==> config.mk <==
export PLATFORM = asap7
export DESIGN_NAME = sdram_frame_reader
export DESIGN_NICKNAME = d
export VERILOG_FILES = /design/src/rtl/sdram_frame_pkg.sv /design/src/rtl/sync_fifo_fwft.sv /design/src/rtl/sdram_frame_reader.sv
export SDC_FILE = /design/constraint.sdc
export NUM_CORES = 1
export LEC_CHECK = 0
export BUFFER_PORTS_ARGS = -buffer_cell BUFx2_ASAP7_75t_R
export CAP_MARGIN = 20
export CORE_MARGIN = 1
export CORE_UTILIZATION = 40
export CORNER = BC
export DETAILED_ROUTE_END_ITERATION = 7
export GPL_TIMING_DRIVEN = 1
export SYNTH_ARGS = -nofsm -noshare
export SYNTH_HDL_FRONTEND = slang
export SYNTH_HIERARCHICAL = 1
export SYNTH_MINIMUM_KEEP_SIZE = 0
export SYNTH_SLANG_ARGS = --single-unit
==> constraint.sdc <==
# times in ps, capacitances in fF
create_clock -name clk_clk -period 780 [get_ports clk_clk]
set_clock_uncertainty 15 [all_clocks]
set_input_delay 117 -clock clk_clk [delete_from_list [all_inputs] [get_ports clk_clk]]
set_output_delay 117 -clock clk_clk [all_outputs]
set_load 1 [all_outputs]
==> src/rtl/sdram_frame_pkg.sv <==
// Shared types and helpers for the SDRAM frame reader and its FIFO.
package sdram_frame_pkg;

  typedef logic [1:0] state_t;

  localparam state_t IDLE  = 2'd0;
  localparam state_t FETCH = 2'd1;
  localparam state_t DRAIN = 2'd2;

  typedef struct packed {
    logic [2:0] r;
    logic [2:0] g;
    logic [1:0] b;
  } rgb332_t;

  function automatic int unsigned frame_pixels(input int unsigned h, input int unsigned v);
    return h * v;
  endfunction

endpackage

==> src/rtl/sync_fifo_fwft.sv <==
// First-word-fall-through synchronous FIFO with an occupancy count.
module sync_fifo_fwft #(
  parameter int unsigned DATA_W = 8,
  parameter int unsigned AW     = 6
) (
  input  logic              clk_i,
  input  logic              rst_i,
  input  logic              wr_en_i,
  input  logic [DATA_W-1:0] wr_data_i,
  input  logic              rd_en_i,
  output logic [DATA_W-1:0] rd_data_o,
  output logic              empty_o,
  output logic [AW:0]       count_o
);

  localparam int unsigned Depth = 1 << AW;
  localparam logic [AW:0] FullCount = (AW + 1)'(Depth);
  localparam logic [AW:0] CntOne    = 1;
  localparam logic [AW-1:0] PtrOne  = 1;

  logic [DATA_W-1:0] mem_q [Depth];
  logic [AW-1:0]     wr_ptr_q, rd_ptr_q;
  logic [AW:0]       count_q;
  logic              push, pop;

  assign push      = wr_en_i;
  // Pop is ignored while empty, so a push into an empty FIFO never bypasses.
  assign pop       = rd_en_i && !empty_o;
  assign empty_o   = (count_q == '0);
  assign count_o   = count_q;
  assign rd_data_o = mem_q[rd_ptr_q];

  always_ff @(posedge clk_i or posedge rst_i) begin
    if (rst_i) begin
      wr_ptr_q <= '0;
      rd_ptr_q <= '0;
      count_q  <= '0;
    end else begin
      if (push) wr_ptr_q <= wr_ptr_q + PtrOne;
      if (pop)  rd_ptr_q <= rd_ptr_q + PtrOne;
      if (push && !pop)      count_q <= count_q + CntOne;
      else if (!push && pop) count_q <= count_q - CntOne;
    end
  end

  always_ff @(posedge clk_i) begin
    if (push) mem_q[wr_ptr_q] <= wr_data_i;
  end

  always_ff @(posedge clk_i) begin
    if (!rst_i) assert (!(push && count_q == FullCount));
  end

endmodule

==> src/rtl/sdram_frame_reader.sv <==
// Avalon-MM pipelined read master streaming an RGB332 frame from SDRAM to a pixel stream.
module sdram_frame_reader
  import sdram_frame_pkg::*;
#(
  parameter int unsigned ADDR_W    = 23,
  parameter int unsigned BASE_ADDR = 0,
  parameter int unsigned H_ACTIVE  = 640,
  parameter int unsigned V_ACTIVE  = 480,
  parameter int unsigned FIFO_AW   = 6
) (
  input  logic              clk_clk,
  input  logic              reset_reset,
  input  logic              enable,
  output logic [ADDR_W-1:0] avm_address,
  output logic              avm_read,
  input  logic              avm_waitrequest,
  input  logic [7:0]        avm_readdata,
  input  logic              avm_readdatavalid,
  output logic [7:0]        pix_data,
  output logic              pix_valid,
  input  logic              pix_ready,
  output logic              pix_sof,
  output logic              pix_eol,
  output logic              busy,
  output logic              underflow
);

  localparam int unsigned FramePix = frame_pixels(H_ACTIVE, V_ACTIVE);
  localparam int unsigned IssW     = $clog2(FramePix + 1);
  localparam int unsigned ColW     = (H_ACTIVE > 1) ? $clog2(H_ACTIVE) : 1;
  localparam int unsigned LineW    = (V_ACTIVE > 1) ? $clog2(V_ACTIVE) : 1;

  localparam logic [FIFO_AW:0] Depth    = (FIFO_AW + 1)'(1 << FIFO_AW);
  localparam logic [FIFO_AW:0] CntOne   = 1;
  localparam logic [IssW-1:0]  FrameCnt = IssW'(FramePix);
  localparam logic [IssW-1:0]  LastIss  = IssW'(FramePix - 1);
  localparam logic [IssW-1:0]  IssOne   = 1;
  localparam logic [ADDR_W-1:0] Base    = ADDR_W'(BASE_ADDR);
  localparam logic [ADDR_W-1:0] AddrOne = 1;
  localparam logic [ColW-1:0]  LastCol  = ColW'(H_ACTIVE - 1);
  localparam logic [ColW-1:0]  ColOne   = 1;
  localparam logic [LineW-1:0] LastLine = LineW'(V_ACTIVE - 1);
  localparam logic [LineW-1:0] LineOne  = 1;

  state_t             state_q, state_d;
  logic [ADDR_W-1:0]  addr_q;
  logic [IssW-1:0]    issued_q;
  logic [FIFO_AW:0]   pending_q, fifo_count, inflight;
  logic [ColW-1:0]    col_q;
  logic [LineW-1:0]   line_q;
  logic               stall_q, underflow_q;
  logic               fifo_empty, fetch_ok, accept, pop, start;
  rgb332_t            head;

  // Credit covers both buffered and in-flight bytes so returns can never overflow.
  assign inflight = fifo_count + pending_q;
  assign fetch_ok = (state_q == FETCH) && (inflight < Depth) && (issued_q < FrameCnt);
  // A stalled request stays up even if enable drops; no retraction on the bus.
  assign avm_read    = fetch_ok && (enable || stall_q);
  assign avm_address = addr_q;
  assign accept      = avm_read && !avm_waitrequest;

  assign pix_valid = !fifo_empty;
  assign pop       = pix_valid && pix_ready;
  assign pix_data  = pix_valid ? head : 8'h00;
  assign pix_sof   = pix_valid && (col_q == '0) && (line_q == '0);
  assign pix_eol   = pix_valid && (col_q == LastCol);
  assign busy      = (state_q != IDLE) || (pending_q != '0);
  assign underflow = underflow_q;

  always_comb begin
    state_d = state_q;
    start   = 1'b0;
    unique case (state_q)
      IDLE: begin
        if (enable) begin
          state_d = FETCH;
          start   = 1'b1;
        end
      end
      FETCH: begin
        if (accept && issued_q == LastIss)          state_d = DRAIN;
        else if (!enable && (!avm_read || accept)) state_d = DRAIN;
      end
      DRAIN: begin
        if (pending_q == '0) begin
          state_d = enable ? FETCH : IDLE;
          start   = enable;
        end
      end
      default: state_d = IDLE;
    endcase
  end

  always_ff @(posedge clk_clk or posedge reset_reset) begin
    if (reset_reset) begin
      state_q     <= IDLE;
      addr_q      <= Base;
      issued_q    <= '0;
      pending_q   <= '0;
      stall_q     <= 1'b0;
      underflow_q <= 1'b0;
      col_q       <= '0;
      line_q      <= '0;
    end else begin
      state_q <= state_d;
      stall_q <= avm_read && avm_waitrequest;
      if (start) begin
        addr_q   <= Base;
        issued_q <= '0;
      end else if (accept) begin
        addr_q   <= addr_q + AddrOne;
        issued_q <= issued_q + IssOne;
      end
      if (accept && !avm_readdatavalid)      pending_q <= pending_q + CntOne;
      else if (!accept && avm_readdatavalid) pending_q <= pending_q - CntOne;
      if (state_q == FETCH && pix_ready && fifo_empty) underflow_q <= 1'b1;
      if (pop) begin
        if (col_q == LastCol) begin
          col_q  <= '0;
          line_q <= (line_q == LastLine) ? '0 : line_q + LineOne;
        end else begin
          col_q <= col_q + ColOne;
        end
      end
    end
  end

  sync_fifo_fwft #(
    .DATA_W(8),
    .AW    (FIFO_AW)
  ) u_fifo (
    .clk_i    (clk_clk),
    .rst_i    (reset_reset),
    .wr_en_i  (avm_readdatavalid),
    .wr_data_i(avm_readdata),
    .rd_en_i  (pop),
    .rd_data_o(head),
    .empty_o  (fifo_empty),
    .count_o  (fifo_count)
  );

endmodule

==> impl_results.md, run 1 <==
- Area share of fa/ha/maj cells after synthesis: 0.1285%
- Post-CTS sizing: 0
- Unique masters post-synth: 49
- FF-to-FF Start: pending_q[2]
- Syn Area/Cell: 0.1293 µm²
- Reg2Reg Setup Slack: 383 ps
- Setup Total Neg Slack: 0 ps
- Drt first pass iters: 4
- Worst reg2reg path depth: 13
- Reg clk slew, reported paths: 14 ps
- Ys async rst share: 15.09%
- Headroom to the max-slew limit: 21.52%
- Gr usage total: 9.351%
- Worst VDD drop: 3840 µV
- HP Class: reg -> reg
- Post-Place Cells: 3,426
- Area share of the largest cell type after synthesis: 35.57%
- Mapped cell area: 419.7 µm²
- Critical path type: reg -> out
- DRC viols: 0
- Post-CTS Setup Bufs: 0
- Gpl congestion: 0.5639
- Critical Path AT: 500 ps
- Fillers: 5,052
- Die H: 34.39 µm
- Total power draw: 0.005702 W
- Final #Nets: 3,184
- Bufs on Longest Clock Path: 3
- RR Endpoint: pending_q[4]
- Final worst slack: 147.9 ps
- Vias in the first global route: 23,540
- Final Cycle Share: 81.04%
- Area of the core: 1039 µm²
- Setup crit end kind: primary output
- Area fraction in compound gates after synthesis: 21.42%
- Ant diodes: 0
- Ports: 51
- Multi-input gate area: 201.4 µm²
- Hold buffer count at cts: 0
- Die width: 34.39 µm
- Antenna Nets Post-Route: 0
- CTS tree: done
- Top sig layer: M5
- Ys flop type: DFFHQNx1
- Final Hold Viols: 0
- Combinational family with the most area after synthesis: simple AND/OR/NAND/NOR gates
- Vias/cell: 7.983
- Fmax: 1.582 GHz
- Outcome: finished, final reports clean
- Clock latency on the worst-skew pair: 75 ps
- Slew Limit Fails: 0
- M2 wire length: 4.059 mm
- Slew @ Worst Pin: 251.1 ps
- # port buffers: 50
- Number of CTS-inserted buffers: 34
- RSZ-0062 raised after global routing: false
- Commonest non-fill, non-tap cell in the layout: DFFHQNx1
- Yosys reg bits: 603
- DP HPWL: 5.882 mm
- Core Rows: 119
- Critical Path Start Type: register
- Worst Path Required: 648 ps
- Drt wl/cell: 2.727 µm
- Post-Route WL: 9.514 mm
- Starting Density: 40.38%
- H-tree depth: 2
- Clock root cell: BUFx8
- Sink Count: 603
- Place WS: 255.3 ps
- Crit path max fanout: 74
- Final core utilization: 41.60%
- Ratio of cells with drive above 1 in the final layout: 22.03%
- Setup Viol. Count Final: 0
- Vias: 27,850
- Fraction of synthesized cell area in xor and xnor cells: 1.997%
- Worst Setup SP: u_fifo/rd_ptr_q[0]
- Area grow syn2layout: 3.008%
- Starting DRC count in detailed routing: 656
- Ys Warns: 33
- Fin crit period: 632.1 ps
- WL M3: 4.584 mm
- DIE AREA: 1183 µm²
- First-pass GRT wire length: 14.01 mm
- Grt total ovfl: 0
- Cell leakage power: 259.4 nW
- M4 Routed Length: 707 µm
- Commonest non-fill, non-tap cells in the layout: DFFHQNx1 (512), NAND2x1 (438), AO21x1 (421)
- Register area share after synthesis: 43.79%
- Max-cap violation count: 0
- Non-Filler Instances: 3,489
- CP endpoint: pix_data[2]
- Top post-synthesis cells by area: DFFHQNx1 (36%), NAND2x1 (9.1%), AO21x1 (8.8%), DFFASRHQNx1 (8.2%), NOR2x1 (7.4%)
- Sequential Area: 183.8 µm²
- Largest net degree at the start of global routing: 133
- Simple-gate share of the synthesized area: 24.43%
- Power density cells: 13,190 nW/µm²
- Cell taking the most area after synthesis: DFFHQNx1
- Gate Count Post-Synth: 3,246
sequential cells by signal, indices dropped and copies added (netlist names), 6 cells and up:
name	cells
u_fifo/mem_q	512
avm_address	23
issued_q	19
col_q	10
line_q	9
pending_q	7
u_fifo/count_o	7
u_fifo/rd_ptr_q	6
u_fifo/wr_ptr_q	6
routing by layer:
| layer | up-vias | global-route usage [%] |
|---|---|---|
| M7 | - | 0 |
| M2 | 15840 | 23.91 |
| M5 | 0 | 1.355 |
| M4 | 108 | 1.556 |
| M1 | 10580 | - |
| M6 | 0 | 0 |
| M3 | 1322 | 18.73 |
critical path, cell delays in order, from the launching register on:
cell and delay, ps:
DFFASRHQNx1 56, INVx6 27, BUFx16f 43, BUFx6f 51, OA211x2 35, OR5x1 38
AO33x2 32, AO31x2 15, AND2x2 15, BUFx2 16
synthesized netlist by cell type, drive strengths merged, types with 9 or more instances:
master and n:
DFFASRHQN 91, DFFHQN 512, OR5 51, NAND2 438
INV 295, XNOR2 39, AO21 422, BUF 271
AND4 22, OAI21 25, AO32 9, XOR2 13
OR2 24, AND2 66, NOR2 353, OR4 51
OA211 217, AO33 23, OR3 42, OA21 174
AND3 79
per-stage QoR:
step | cell area [µm²] | hold slack (ps)
floorplan | 423.6 | 21.59
global placement | 416.0 | 23.61
detailed placement | 416.0 | 23.89
CTS | 431.0 | 24.14
global route | 432.3 | 20.30
finish | 432.3 | 23.54
cells by family (layout without fill, tap and decap cells):
kind of cell,Yosys count,in the layout
buf+inv,566,422
other cells,2,91
flops,603,603
fa+ha+maj,3,3
xor+xnor,52,52
simple gates,1134,1134
compound gates,886,886
area by class of cell:
class,instances,area share [%]
Clock buffer,51,3.066
Clock inverter,8,0.4148
Inverter,295,3.025
Multi-Input combinational cell,2075,46.57
Sequential cell,603,42.51
Tap cell,298,2.010
Tie cell,91,0.9207
Timing Repair Buffer,68,1.477
how the worst min path moves through the flow:
| stage | slack, ps | cells after the start | endpoint | from |
|---|---|---|---|---|
| floorplan | 22 | 1 | u_fifo/mem_q[7][5] | u_fifo/mem_q[7][5] |
| global placement | 24 | 1 | u_fifo/mem_q[7][7] | u_fifo/mem_q[7][7] |
| detailed placement | 24 | 1 | u_fifo/mem_q[7][7] | u_fifo/mem_q[7][7] |
| CTS | 24 | 1 | u_fifo/mem_q[7][7] | u_fifo/mem_q[7][7] |
| global route | 20 | 2 | issued_q[9] | reset_reset |
| finish | 24 | 1 | u_fifo/mem_q[7][7] | u_fifo/mem_q[7][7] |
report_power, final:
part | switching (W) | internal [W]
sequential | 0.000429 | 0.00199
combinational | 0.00110 | 0.00126
clock | 0.000437 | 0.000485
total | 0.00197 | 0.00373
Note: power is estimated with default switching activity, not from simulation.
==> run 2, diff against run 1 <==
==> constraint.sdc (replaced) <==
# times in ps, capacitances in fF
create_clock -name clk_clk -period 640 [get_ports clk_clk]
set_clock_uncertainty 15 [all_clocks]
set_input_delay 96 -clock clk_clk [delete_from_list [all_inputs] [get_ports clk_clk]]
set_output_delay 96 -clock clk_clk [all_outputs]
set_load 1 [all_outputs]
==> impl_results.md, run 2 (synthesis gave the netlist of run 1 again) <==
- Sequential power share: 42.3%
- Post-CTS sizing: 0
- Hold EP: u_fifo/mem_q[7][5]
- Drt wl/cell: 2.725 µm
- Number of CTS-inserted buffers: 34
- Vias in the first global route: 23,480
- Final Cycle Share: 93.10%
- Placed instance area: 416.4 µm²
- FF-to-FF Start: u_fifo/count_o[2]
- Power density cells: 16,060 nW/µm²
- Post-CTS Setup Bufs: 0
- DIE AREA: 1183 µm²
- Crit path max fanout: 112
- RR Endpoint: pending_q[4]
- Fillers: 5,093
- DP HPWL: 5.976 mm
- Worst Path Required: 529 ps
- Slew @ Worst Pin: 304.7 ps
- Slowest-stage cell, CP: OA211x2
- Vias/cell: 7.965
- Clock root cell: BUFx8
- Final #Nets: 3,185
- DRC viols: 0
- Vias: 27,810
- # port buffers: 50
- Switching power: 0.002394 W
- Reg2Reg Setup Slack: 236 ps
- Reg clk slew, reported paths: 15 ps
- Critical path's top delay family: compound AO/OA/AOI/OAI gates
- Gr usage total: 9.341%
- Post-Route WL: 9.513 mm
- Setup Viol. Count Final: 0
- Area of the core: 1039 µm²
- Die width: 34.39 µm
- Final Hold Viols: 0
- Gpl congestion: 0.5815
- Commonest non-fill, non-tap cells in the layout: DFFHQNx1 (512), NAND2x1 (438), AO21x1 (421)
- Worst reg2reg path depth: 14
- Clock latency on the worst-skew pair: 72 ps
- Hold buffer count at cts: 0
- Ant diodes: 0
- Post-route cell area: 432.0 µm²
- Setup crit end kind: primary output
- Die H: 34.39 µm
- Multi-input gate area: 201.4 µm²
- RSZ-0062 raised after global routing: false
- Core Rows: 119
- Commonest non-fill, non-tap cell in the layout: DFFHQNx1
- Critical path type: reg -> out
- Ports: 51
- Bufs on Longest Clock Path: 3
- Largest net degree at the start of global routing: 289
- Fin crit period: 595.8 ps
- Area grow syn2layout: 2.929%
- Top reg by flops: u_fifo/mem_q
- Logic gate share of total power: 41.8%
- Drt first pass iters: 5
- Headroom to the max-slew limit: 4.770%
- Setup Total Neg Slack: 0 ps
- H-tree depth: 2
- Sequential Area: 183.8 µm²
- Worst path cell trace: BUFx24 -> BUFx24 -> OA211x2 -> OR5x1 -> OA211x2 -> AO31x2 -> AND2x2 -> BUFx2
- Outcome: finished, final reports clean
- Cell depth of the worst setup path: 8
- Grt total ovfl: 0
- Max reg flops: 512
- Worst VDD drop: 4817 µV
- Critical Path Start Type: register
- Sink Count: 603
- Sw Share: 34.51%
- Starting DRC count in detailed routing: 751
- Slew Limit Fails: 0
- First-pass GRT wire length: 13.99 mm
- Ratio of cells with drive above 1 in the final layout: 22.08%
- Antenna Nets Post-Route: 0
- HP Class: reg -> reg
- WHS Path Cells: 1
- Max-cap violation count: 0
- Critical Path AT: 485 ps
- Worst Path Buf+Inv: 3
- CTS tree: done
- Hold Startpoint: u_fifo/mem_q[7][5]
- Int Pwr: 0.004543 W
- Fmax: 1.678 GHz
- Clock share of power: 15.9%
- Starting Density: 40.38%
- Cell leakage power: 259.4 nW
- Worst stage delay on the critical path: 70 ps
run 2: layout make-up:
| cell class | count | area share (%) |
|---|---|---|
| Multi-Input combinational cell | 2075 | 46.61 |
| Sequential cell | 603 | 42.55 |
| Inverter | 295 | 3.027 |
| Clock buffer | 47 | 2.943 |
| Tap cell | 298 | 2.012 |
| Timing Repair Buffer | 69 | 1.553 |
| Tie cell | 91 | 0.9214 |
| Clock inverter | 13 | 0.3881 |
run 2: worst max path at each step:
stage	endpoint	start	slack, ps
global placement	pix_data[4]	u_fifo/rd_ptr_q[1]	169
global route	pix_data[2]	u_fifo/rd_ptr_q[0]	13
finish	pix_data[2]	u_fifo/rd_ptr_q[0]	44
detailed placement	pix_data[4]	u_fifo/rd_ptr_q[1]	169
CTS	pix_data[0]	u_fifo/rd_ptr_q[1]	85
floorplan	pending_q[4]	enable	236
run 2: per-stage QoR:
step                      setup WS, ps  hold WS (ps)  utilization, %  total power, W  instances
after global placement           168.9         22.61           40.07        0.005824       3428
final                            44.17         23.29           41.57        0.006937       3491
after global routing             13.35         19.55           41.57        0.007137       3491
after floorplan                  235.7         21.59               -        0.005515       3335
after CTS                        84.72         20.02           41.45        0.006907       3488
after detailed placement         169.0         23.22           40.07        0.005828       3428
run 2: worst register-to-register path, stage by stage, from the launching register on:
cell         delay (ps)
DFFASRHQNx1          50
INVx1                25
XNOR2x2              26
AND2x2               14
AO32x1               25
AND5x1               33
NOR2x1               13
NAND2x1              43
AND2x2               32
FAx1                 16
INVx1                18
AND2x2               21
AND4x1               22
AO21x1               13
XNOR2x2              21
run 2: per-layer routing:
layer	track usage (%)	routed length [µm]	share of wire, %	vias to the layer above
M6	0	0	0	2
M2	23.85	4090	43	15740
M5	1.382	164	1.7	2
M3	18.57	4536	48	1355
M1	-	-	-	10590
M4	1.765	719	7.6	127
M7	0	1	0.011	-
run 2: power groups by stage:
stage	clock network (W)	logic, W	registers, W
final	0.00110	0.00290	0.00294
after floorplan	0	0.00262	0.00289
after global routing	0.00115	0.00302	0.00297
after CTS	0.00111	0.00286	0.00294
after detailed placement	0	0.00285	0.00298
after global placement	0	0.00284	0.00299
==> run 3, diff against run 2 <==
--- a/config.mk
+++ b/config.mk
@@ -10,8 +10,10 @@
 export CORE_MARGIN = 1
 export CORE_UTILIZATION = 40
 export CORNER = BC
+export CTS_BUF_LIST = BUFx16f_ASAP7_75t_R
 export DETAILED_ROUTE_END_ITERATION = 7
 export GPL_TIMING_DRIVEN = 1
+export REMOVE_ABC_BUFFERS = 1
 export SYNTH_ARGS = -nofsm -noshare
 export SYNTH_HDL_FRONTEND = slang
 export SYNTH_HIERARCHICAL = 1
==> impl_results.md, run 3 (synthesis gave the netlist of run 1 again) <==
- Commonest non-fill, non-tap cells in the layout: DFFHQNx1 (512), NAND2x1 (438), AO21x1 (421)
- Ratio of cells with drive above 1 in the final layout: 21.91%
- Drt wl/cell: 2.687 µm
- Drt first pass iters: 4
- Worst VDD drop: 5715 µV
- Post-CTS Setup Bufs: 0
- Area of the core: 1039 µm²
- Worst Setup SP: u_fifo/rd_ptr_q[0]
- Final #Nets: 3,185
- Final Hold Viols: 0
- Critical Path Start Type: register
- Slew Limit Fails: 29
- Multi-input gate area: 201.4 µm²
- Cell leakage power: 259.6 nW
- Headroom to the max-slew limit: -11.81%
- Grt total ovfl: 0
- RR Endpoint: pending_q[4]
- First-pass GRT wire length: 13.81 mm
- Critical Path AT: 517 ps
- Setup crit end kind: primary output
- Fin crit period: 627.6 ps
- Reg clk slew, reported paths: 15 ps
- # port buffers: 50
- Die width: 34.39 µm
- Vias/cell: 7.908
- Gr usage total: 9.192%
- Antenna Nets Post-Route: 0
- Die H: 34.39 µm
- Reg2Reg Setup Slack: 236 ps
- Largest net degree at the start of global routing: 289
- DP HPWL: 5.768 mm
- Worst reg2reg path depth: 13
- Starting DRC count in detailed routing: 589
- Final Cycle Share: 98.06%
- Bufs on Longest Clock Path: 3
- Slew @ Worst Pin: 357.8 ps
- Top reg by flops: u_fifo/mem_q
- Place WS: 170.4 ps
- Gpl congestion: 0.5688
- Number of CTS-inserted buffers: 34
- H-tree depth: 2
- Outcome: complete, but fails checks
- CP endpoint: pix_data[7]
- Min Hold Slack: 22.85 ps
- Fmax: 1.593 GHz
- Vias: 27,590
- RSZ-0062 raised after global routing: false
- Post-CTS sizing: 0
- Hold buffer count at cts: 0
- Sink Count: 603
- Fillers: 5,086
- Failing checks: slew limit
- Critical path type: reg -> out
- Setup Viol. Count Final: 0
- Sequential Area: 183.8 µm²
- Final worst slack: 12.44 ps
- Ant diodes: 0
- Max-cap violation count: 0
- FF-to-FF Start: pending_q[2]
- DIE AREA: 1183 µm²
- Power density cells: 16,040 nW/µm²
- Hold Startpoint: u_fifo/mem_q[7][5]
- Crit path max fanout: 116
- HP Class: reg -> reg
- Area grow syn2layout: 2.922%
- Commonest non-fill, non-tap cell in the layout: DFFHQNx1
- Max reg flops: 512
- CTS tree: done
- Core Rows: 119
- Starting Density: 40.38%
- Clock root cell: BUFx16f
- Post-Route WL: 9.375 mm
- DRC viols: 0
- Ports: 51
- Worst Path Required: 529 ps
- Vias in the first global route: 23,460
- Clock latency on the worst-skew pair: 65 ps
==> run 3: cell types whose count changed in the layout (fill, tap and decap cells not counted), sizes merged <==
cell / delta
BUF: -10
INV: +8
==> run 3: report_power, final <==
group          internal, W  leakage [nW]  switching (W)  total [W]
clock             0.000547          13.4       0.000544    0.00109
combinational      0.00155           164        0.00135    0.00290
sequential         0.00243          82.5       0.000503    0.00293
==> run 3: cell type report <==
| class | instances | area share (%) |
|---|---|---|
| flip-flops and latches | 603 | 42.55 |
| well taps | 298 | 2.012 |
| clock inverters | 21 | 0.5097 |
| clock buffers | 37 | 2.747 |
| repair buffers | 69 | 1.620 |
| inverters | 295 | 3.028 |
| multi-input cells | 2075 | 46.61 |
| tie cells | 91 | 0.9215 |
==> run 3: stage by stage <==
stage                     power [W]  TNS, ps  area [µm²]  util (%)  std cells
after floorplan            0.005419    -7814       402.2         -       3064
after global placement     0.005833        0       416.7     40.09       3428
after detailed placement   0.005835        0       417.0     40.13       3429
after CTS                  0.006905        0       431.1     41.48       3487
after global routing       0.007128        0       432.0     41.56       3489
final                      0.006929        0       432.0     41.56       3489
==> run 3: per-layer routing <==
metal	GRT usage, %	wire length, µm	share of wire [%]	vias to the layer above
M2	23.59	4101	44	15620
M6	0	0	0	0
M1	-	-	-	10580
M5	1.125	116	1.2	0
M7	0	0	0	-
M4	1.778	706	7.5	90
M3	18.30	4451	47	1305
==> run 3: how the worst min path moves through the flow <==
stage                               endpoint  depth (start not counted)  slack, ps
after global routing      u_fifo/mem_q[7][5]                          1         23
after detailed placement  u_fifo/mem_q[7][5]                          1         23
after floorplan           u_fifo/mem_q[7][5]                          1         22
final                     u_fifo/mem_q[7][5]                          1         23
after CTS                 u_fifo/mem_q[7][5]                          1         23
after global placement    u_fifo/mem_q[7][5]                          1         22
==> run 3: critical path, cell delays in order, from the launching register on <==
cell         delay, ps
DFFASRHQNx1         61
BUFx24              35
BUFx24              37
OA211x2             74
OR5x1               36
AO33x2              29
AO21x1              17
AND2x2              15
BUFx2               14
